## src/rtl/tiny_nn_arb.sv

```systemverilog
// Round-robin job arbiter sharing one tiny_nn_top core between two word-streaming requesters.
// Optional stall watchdog compiled in with `define TINY_NN_ARB_WATCHDOG_EN.
module tiny_nn_arb #(
   parameter int unsigned DrainCycles    = 6,
   parameter logic [15:0] IdleWord       = 16'h0000,
   parameter int unsigned WatchdogCycles = 255,
   parameter logic [15:0] TermWord       = 16'h7fff
) (
   input  logic        clk_i,
   input  logic        rst_ni,
   input  logic [1:0]  req_valid_i,
   input  logic [1:0]  req_last_i,
   input  logic [31:0] req_data_i,
   output logic [1:0]  req_ready_o,
   output logic [15:0] core_data_o,
   input  logic [7:0]  core_data_i,
   output logic [1:0]  rsp_valid_o,
   output logic [7:0]  rsp_data_o,
   output logic [1:0]  grant_o,
   output logic [1:0]  err_o,
   input  logic        err_clr_i
);

   typedef enum logic [1:0] {
      ARB_IDLE,
      ARB_BUSY,
      ARB_DRAIN
   } arb_state_e;

   arb_state_e  state_q, state_d;
   logic [1:0]  grant_q, grant_d;
   logic        prio_q, prio_d;
   logic [7:0]  cnt_q, cnt_d;
   logic [1:0]  err_q, err_d, err_set;
   logic [15:0] core_data_q, core_data_d;
   logic        owner;
   logic        owner_valid;
   logic        owner_last;
   logic [15:0] owner_data;
   logic        wd_hit;

   assign owner       = grant_q[1];
   assign owner_valid = req_valid_i[owner];
   assign owner_last  = req_last_i[owner];
   assign owner_data  = owner ? req_data_i[31:16] : req_data_i[15:0];

`ifdef TINY_NN_ARB_WATCHDOG_EN
   logic [7:0] wd_q;

   assign wd_hit = (state_q == ARB_BUSY) && (wd_q == 8'(WatchdogCycles));

   // Counts granted cycles of the current job; zero whenever no job is streaming.
   always_ff @(posedge clk_i or negedge rst_ni) begin
      if (!rst_ni) begin
         wd_q <= '0;
      end else if (state_q == ARB_BUSY) begin
         wd_q <= wd_q + 8'd1;
      end else begin
         wd_q <= '0;
      end
   end
`else
   // Keeps the watchdog limit referenced in builds without the watchdog.
   assign wd_hit = (WatchdogCycles == 0) && 1'b0;
`endif

   always_comb begin
      state_d     = state_q;
      grant_d     = grant_q;
      prio_d      = prio_q;
      cnt_d       = cnt_q;
      core_data_d = IdleWord;
      err_set     = 2'b00;
      req_ready_o = 2'b00;
      case (state_q)
         ARB_IDLE: begin
            if (|req_valid_i) begin
               state_d = ARB_BUSY;
               case (req_valid_i)
                  2'b01:   grant_d = 2'b01;
                  2'b10:   grant_d = 2'b10;
                  default: grant_d = prio_q ? 2'b10 : 2'b01;
               endcase
            end
         end
         ARB_BUSY: begin
            if (wd_hit) begin
               core_data_d = TermWord;
               err_set[1]  = 1'b1;
               state_d     = ARB_DRAIN;
               cnt_d       = 8'(DrainCycles - 1);
            end else begin
               req_ready_o = grant_q;
               if (owner_valid) begin
                  core_data_d = owner_data;
                  if (owner_last) begin
                     state_d = ARB_DRAIN;
                     cnt_d   = 8'(DrainCycles - 1);
                  end
               end else begin
                  err_set[0] = 1'b1;
               end
            end
         end
         ARB_DRAIN: begin
            // The owner just finished, so the other requester wins the next tie.
            if (cnt_q == 8'd0) begin
               state_d = ARB_IDLE;
               grant_d = 2'b00;
               prio_d  = ~owner;
            end else begin
               cnt_d = cnt_q - 8'd1;
            end
         end
         default: begin
            state_d = ARB_IDLE;
            grant_d = 2'b00;
         end
      endcase
      err_d = err_clr_i ? 2'b00 : (err_q | err_set);
   end

   always_ff @(posedge clk_i or negedge rst_ni) begin
      if (!rst_ni) begin
         state_q     <= ARB_IDLE;
         grant_q     <= 2'b00;
         prio_q      <= 1'b0;
         cnt_q       <= 8'd0;
         err_q       <= 2'b00;
         core_data_q <= IdleWord;
      end else begin
         state_q     <= state_d;
         grant_q     <= grant_d;
         prio_q      <= prio_d;
         cnt_q       <= cnt_d;
         err_q       <= err_d;
         core_data_q <= core_data_d;
      end
   end

   assign core_data_o = core_data_q;
   assign grant_o     = grant_q;
   assign err_o       = err_q;
   assign rsp_valid_o = (state_q == ARB_IDLE) ? 2'b00 : grant_q;
   assign rsp_data_o  = core_data_i;

endmodule

```

## config.mk

```make
export PLATFORM = ihp-sg13g2
export DESIGN_NAME = tiny_nn_arb
export DESIGN_NICKNAME = d
export VERILOG_FILES = /design/src/rtl/tiny_nn_arb.sv
export SDC_FILE = /design/constraint.sdc
export NUM_CORES = 1
export LEC_CHECK = 0
export BUFFER_PORTS_ARGS = -buffer_cell sg13g2_buf_2
export CORE_MARGIN = 24
export CORE_UTILIZATION = 48
export CTS_CLUSTER_DIAMETER = 60
export DETAILED_ROUTE_END_ITERATION = 6
export GPL_TIMING_DRIVEN = 0
export HOLD_SLACK_MARGIN = 0.02
export PLACE_DENSITY = 0.8
export SETUP_SLACK_MARGIN = 0.02
export SLEW_MARGIN = 20
export SYNTH_ARGS = -nofsm -noshare
export SYNTH_HDL_FRONTEND = slang
export SYNTH_SLANG_ARGS = --single-unit
```

## constraint.sdc

```tcl
create_clock -name clk_i -period 1.25 [get_ports clk_i]
set_input_delay 0 -clock clk_i [delete_from_list [all_inputs] [get_ports clk_i]]
set_output_delay 0 -clock clk_i [all_outputs]
set_load 0.01 [all_outputs]
```

==> results.txt, run 1 <==
first-pass detailed-route iteration total: 4
GP Congestion: 0.615
layout filler cell count: 226
clk root buf: sg13g2_buf_4
final setup violation count: 0
clk slew on worst S/H paths: 40 ps
Area growth syn-to-layout: 51.1%
area of the die: 15400 um^2
number of well taps: 0
clock tree from TritonCTS: done
count of unresolved DRC violations after routing: 0
class of the tightest hold or removal check: in2reg
setup repair after global routing missed its margin: no
iteration-0 DRC count of the detailed router: 116
Metal3 layer wire length in the routed design: 3.89 mm
share of post-route cells with drive strength above 1: 33.1%
cell type with the highest aggregate area in the netlist: sg13g2_dfrbpq_1
Worst Reg-to-Reg Cells: 6
count of different cell masters after synthesis: 27
post-route minimum period: 1120 ps
Diodes inserted: 0
via count of the first global-routing pass: 1690
final layout net count: 346
Worst Clk Skew: 5.16 ps
max-capacitance violation count: 0
Skew-Pair Late Insertion Delay: 210 ps
global-route wire length before repair: 12.9 mm
worst slew pin tran: 328 ps
routed length per placed instance: 28.6 um
type of the setup path with the least slack: reg2reg
antenna violations before repair: 0
Final Max Tran Viols: 0
maximum number of pins on one net before global-route repair: 9
detailed placer's ending HPWL: 5.81 mm
PwrDens: 920 nW/um^2
total core area: 5450 um^2
number of hold violations in the final report: 0
synthesized area divided by synthesized cell count: 16.0 um^2
overall die height: 124 um
via count: 1713
number of buffers added by the clock tree synthesis step: 9
die span in x: 124 um
Post-Synthesis Cell Area: 2770 um^2
Routed Antenna Nets: 0
number of warnings reported in the yosys synthesis log: 1
starting density of the core: 50.8%
Total Routed Length: 8.55 mm
kind of start point of the critical path: flip-flop
largest vdd supply drop: 0.00692 V
leakage power figure: 0.116 uW
wire length on Metal2: 4.25 mm
CP Data Arrival Time: 1210 ps
number of clock sinks seen by CTS: 30
area fraction of the dominant cell type after synthesis: 53.1%
mean number of vias per cell: 5.73
Worst slew margin: 86.9%
FF+latch count, synth: 30
Critical Path RT: 1340 ps
Gate Count Post-Synth: 173
max layer used: Metal5
hold path depth: 4
number of H-tree levels: 3
Max clock buf depth: 2
Final WS setup: 133 ps
total global routing overflow: 0
pins over their fanout limit: 0
worst hold margin: 57.5 ps
overall routing resource usage: 7.64%
Cell Rows: 19
part of the Yosys area used for sequential elements: 53.1%
input/output buffers: 69
routed wl Metal4: 394 um
number of top-level pins: 79
leading cell types by total area after synthesis: sg13g2_dfrbpq_1 (53%), sg13g2_a21oi_1 (8.5%), sg13g2_and2_1 (6.6%), sg13g2_nor2_1 (5.8%), sg13g2_o21ai_1 (3.3%)
Worst Setup Slack post-DPL: -139 ps
outcome: finished, final reports clean
final clock period utilization by the worst path: 89.4%
Post-Syn Nets: 220
crit-path max FO: 8
Fmax: 895 MHz
CP Capture Type: flip-flop
-- layer usage --
layer,global-route usage [%],vias up
Metal3,12.4,72
Metal4,0.0898,2
Metal5,0,-
Metal1,-,849
Metal2,18.9,790
-- cell usage after synthesis --
cell type	number
sg13g2_tielo	1
sg13g2_inv_1	7
sg13g2_o21ai_1	10
sg13g2_and3_1	1
sg13g2_or3_1	1
sg13g2_nand4_1	2
sg13g2_inv_4	1
sg13g2_nand2_1	4
sg13g2_a22oi_1	2
sg13g2_nor4_1	2
sg13g2_a21oi_1	26
sg13g2_buf_2	1
sg13g2_nor3_1	6
sg13g2_buf_1	12
sg13g2_nand2b_1	3
sg13g2_buf_4	2
sg13g2_a21oi_2	2
sg13g2_nand2b_2	1
sg13g2_and2_1	20
sg13g2_nor2_1	22
sg13g2_nand3_1	2
sg13g2_nor2b_1	5
sg13g2_or2_1	2
sg13g2_dfrbpq_1	30
sg13g2_a21o_1	5
sg13g2_mux2_1	2
sg13g2_nor4_2	1
-- per-stage QoR --
step	util [%]	cells	TNS (ps)	total power [uW]	area, um^2
after global routing	76.7	299	0	4060	4180
after CTS	75.4	295	0	3690	4110
after floorplan	-	173	0	2550	2770
after global placement	62.3	242	0	2970	3390
after detailed placement	63.9	254	-982	3060	3480
final	76.7	299	0	3850	4180
-- registers in the layout, indices dropped and copies added (netlist names) --
| register | count |
|---|---|
| state_q | 2 |
| grant_o | 2 |
| err_o | 1 |
| core_data_o | 16 |
| prio_q | 1 |
| cnt_q | 8 |
-- cells by family (layout without fill, tap and decap cells) --
| group | count (synthesis) | after routing | share of synthesized area (%) |
|---|---|---|---|
| flops | 30 | 30 | 53.1 |
| other cells | 1 | 1 | 0.262 |
| compound gates | 45 | 45 | 15.9 |
| mux | 2 | 2 | 1.31 |
| buf+inv | 23 | 149 | 6.30 |
| simple gates | 72 | 72 | 23.1 |
-- power breakdown --
part,switching (uW),internal (uW),total [uW]
registers,124,1730,1860
clock network,245,268,512
logic,753,725,1480
total,1120,2720,3850
-- path summary, 6_finish.rpt --
check | start | to | slack [ps]
hold / removal | req_data_i[26] | core_data_o[10] | 60
max in group asynchronous | rst_ni | state_q[0] | 820
setup reg to reg | grant_o[1] | core_data_o[15] | 130
setup / recovery | grant_o[1] | core_data_o[15] | 130
min in group asynchronous | rst_ni | core_data_o[8] | 120
hold reg to reg | err_o[0] | err_o[0] | 290
-- what timing repair did --
item	4_1_cts	5_1_grt
resized for setup	2	11
pin swaps	0	1
setup buffers	1	4
hold buffers	29	0
setup endpoints to repair	9	18
hold endpoints to repair	17	0
-- layout by cell type (no fill, tap or decap) --
cell,Yosys,routed
sg13g2_or2_1,2,2
sg13g2_nor2b_2,0,2
sg13g2_dfrbpq_1,30,29
sg13g2_buf_2,1,77
sg13g2_dfrbpq_2,0,1
sg13g2_tielo,1,1
sg13g2_or3_1,1,1
sg13g2_inv_4,1,1
sg13g2_nor2_1,22,22
sg13g2_a22oi_1,2,2
sg13g2_nand4_1,2,2
sg13g2_and2_1,20,20
sg13g2_buf_1,12,20
sg13g2_buf_8,0,1
sg13g2_nand2_1,4,4
sg13g2_inv_1,7,9
sg13g2_buf_4,2,12
sg13g2_a21o_1,5,5
sg13g2_nand2b_2,1,2
sg13g2_dlygate4sd2_1,0,1
sg13g2_and3_1,1,1
sg13g2_nor4_1,2,2
sg13g2_dlygate4sd3_1,0,28
sg13g2_a21oi_1,26,26
sg13g2_nor2b_1,5,3
sg13g2_a21oi_2,2,2
sg13g2_nand3_1,2,2
sg13g2_nor4_2,1,1
sg13g2_mux2_1,2,2
sg13g2_nor3_1,6,6
sg13g2_o21ai_1,10,10
sg13g2_nand2b_1,3,2
-- critical path, cell delays in order (launching register included) --
cell and delay [ps]:
sg13g2_dfrbpq_2 210, sg13g2_buf_2 100, sg13g2_buf_4 110, sg13g2_and2_1 90, sg13g2_a21oi_1 30, sg13g2_dlygate4sd3_1 390, sg13g2_nor2_1 60
-- layout make-up --
type | instances | area, um^2 | share of cell area (%)
inverter | 8 | 49.0 | 1.17
clock buffer | 9 | 131 | 3.13
timing repair buffer | 115 | 1260 | 30.0
clock inverter | 2 | 10.9 | 0.260
multi-input combinational | 119 | 1130 | 27.0
buffer | 15 | 127 | 3.04
sequential | 30 | 1470 | 35.2
tie | 1 | 7.26 | 0.174
Note: power is estimated with default switching activity, not from simulation.
==> inputs of run 2 (changes only) <==
--- a/config.mk
+++ b/config.mk
@@ -6,13 +6,14 @@
 export NUM_CORES = 1
 export LEC_CHECK = 0
 export BUFFER_PORTS_ARGS = -buffer_cell sg13g2_buf_2
+export CORE_ASPECT_RATIO = 0.75
 export CORE_MARGIN = 24
-export CORE_UTILIZATION = 48
+export CORE_UTILIZATION = 25
 export CTS_CLUSTER_DIAMETER = 60
 export DETAILED_ROUTE_END_ITERATION = 6
 export GPL_TIMING_DRIVEN = 0
 export HOLD_SLACK_MARGIN = 0.02
-export PLACE_DENSITY = 0.8
+export PLACE_DENSITY = 0.45
 export SETUP_SLACK_MARGIN = 0.02
 export SLEW_MARGIN = 20
 export SYNTH_ARGS = -nofsm -noshare
==> results.txt, run 2 (synthesis gave the netlist of run 1 again) <==
number of buffers and inverters on the critical path: 3 (unchanged)
Metal3 layer wire length in the routed design: 3.89 mm (about the same)
CP Capture Type: flip-flop
Max clock buf depth: 2 (unchanged)
max-capacitance violation count: 0 (unchanged)
overall die height: 139 um (+12%)
Critical Path RT: 1350 ps (about the same)
die span in x: 169 um (+37%)
final layout net count: 348 (+0.58%)
detailed placer's ending HPWL: 5.93 mm (+2.2%)
share of post-route cells with drive strength above 1: 30.6% (-2.5 points)
Skew-Pair Late Insertion Delay: 220 ps (about the same)
via count of the first global-routing pass: 1698 (+0.47%)
number of well taps: 0 (unchanged)
Worst slew margin: 87.5% (+0.58 points)
number of H-tree levels: 3 (unchanged)
total power consumption of the routed design: 3690 uW (-4.1%)
class of the tightest hold or removal check: in2reg
type of the setup path with the least slack: reg2reg
CP Data Arrival Time: 1220 ps (about the same)
layout filler cell count: 676 (+200%)
setup repair after global routing missed its margin: no
final setup violation count: 0 (unchanged)
clk root buf: sg13g2_buf_4
final clock period utilization by the worst path: 89.7% (+0.32 points)
iteration-0 DRC count of the detailed router: 67 (-42%)
Cell Rows: 23 (+4)
utilization after layout: 39.8% (-37 points)
number of buffers added by the clock tree synthesis step: 9 (unchanged)
Final Max Tran Viols: 0 (unchanged)
leakage power figure: 0.424 uW (+260%)
most frequent cells in the layout: sg13g2_buf_2 (74), sg13g2_dlygate4sd3_1 (33), sg13g2_dfrbpq_1 (30)
kind of start point of the critical path: flip-flop
largest vdd supply drop: 0.0137 V (+98%)
count of unresolved DRC violations after routing: 0 (unchanged)
most common cell after layout, fill and taps aside: sg13g2_buf_2
flop2flop setup slack: 130 ps (about the same)
worst hold margin: 71.7 ps (+14.2 ps)
PwrDens: 878 nW/um^2 (-4.6%)
total core area: 10600 um^2 (+94%)
starting density of the core: 26.2% (-25 points)
first-pass detailed-route iteration total: 4 (unchanged)
longest individual stage delay on the worst path: 400 ps (about the same)
Total Routed Length: 7.88 mm (-7.9%)
flip-flop count of the largest register after layout: 16 (unchanged)
maximum number of pins on one net before global-route repair: 9 (unchanged)
worst slew pin tran: 314 ps (-14.5 ps)
number of clock sinks seen by CTS: 30 (unchanged)
pins over their fanout limit: 0 (unchanged)
routed wl Metal4: 78 um (-80%)
slowest stage cell on the critical path: sg13g2_dlygate4sd3_1
via count: 1556 (-9.2%)
crit-path max FO: 8 (unchanged)
GP Congestion: 0.561 (-8.7%)
Worst Clk Skew: 3.73 ps (-1.43 ps)
antenna violations before repair: 0 (unchanged)
mean number of vias per cell: 5.17 (-9.8%)
number of top-level pins: 79 (unchanged)
global-route wire length before repair: 11.9 mm (-8.0%)
post-route minimum period: 1120 ps (+3.97 ps)
number of hold violations in the final report: 0 (unchanged)
Fmax: 892 MHz (-0.35%)
clk slew on worst S/H paths: 40 ps (about the same)
category of cells accounting for the largest share of critical-path delay: buffers and inverters
Diodes inserted: 0 (unchanged)
Final TNS setup: 0 ps (unchanged)
input/output buffers: 69 (unchanged)
Area growth syn-to-layout: 51.7%
overall routing resource usage: 4.68% (-3.0 points)
routed length per placed instance: 26.2 um (-8.5%)
total global routing overflow: 0 (unchanged)
Routed Antenna Nets: 0 (unchanged)
outcome: finished, final reports clean
area of the die: 23600 um^2 (+54%)
wire length on Metal2: 3.91 mm (-8.1%)
clock tree from TritonCTS: done
cells traversed along the worst timing path: inv_1, buf_1, a21oi_1, dlygate4sd3_1, nor2_1
==> run 2: tightest hold or removal path: cells and delay by family <==
family	cells	cell delay, ps
AOI/OAI and AO/OA	3	140
buffers and inverters	1	70
and+or+nand+nor	1	40
==> run 2: area by class of cell <==
type                       instances  area, um^2  share of cell area (%)
multi-input combinational        119        1120                    26.8
buffer                            15         125                    2.98
sequential                        30        1470                    35.0
clock buffer                       9         131                    3.11
timing repair buffer             117        1280                    30.5
tie                                1        7.26                   0.173
clock inverter                     2        10.9                   0.259
inverter                           8        49.0                    1.17
==> run 2: metal layers <==
metal,vias to the layer above,track usage (%),part of all wire [%]
Metal1,859,-,-
Metal2,680,10.8,50
Metal5,-,0,0
Metal4,0,0,0.99
Metal3,17,8.14,49
==> run 2: repair_timing <==
action	4_1_cts	5_1_grt
pin swaps	0	1
hold endpoints to repair	17	0
endpoints found under the setup margin	8	13
hold buffers	33	0
gates resized for setup	2	4
setup buffers	1	3
==> run 2: final timing paths <==
check | start | to | depth (start not counted)
worst max register to register | grant_o[1] | core_data_o[0] | 5
worst min-delay path | req_valid_i[0] | grant_o[0] | 5
worst max-delay path | grant_o[1] | core_data_o[0] | 5
max in group asynchronous | rst_ni | core_data_o[14] | 3
worst min register to register | err_o[0] | err_o[0] | 2
min in group asynchronous | rst_ni | cnt_q[5] | 2
==> run 2: stage by stage <==
step	area, um^2	std cells	setup slack [ps]
floorplan	2770	173	299
detailed placement	3470	253	-179
finish	4200	301	129
global route	4200	301	25.8
CTS	4170	298	23.7
global placement	3390	242	119
==> run 2: where the power goes <==
| part | switching (uW) | internal, uW |
|---|---|---|
| clock | 236 | 267 |
| sequential | 115 | 1730 |
| combinational | 690 | 648 |
| total | 1040 | 2640 |
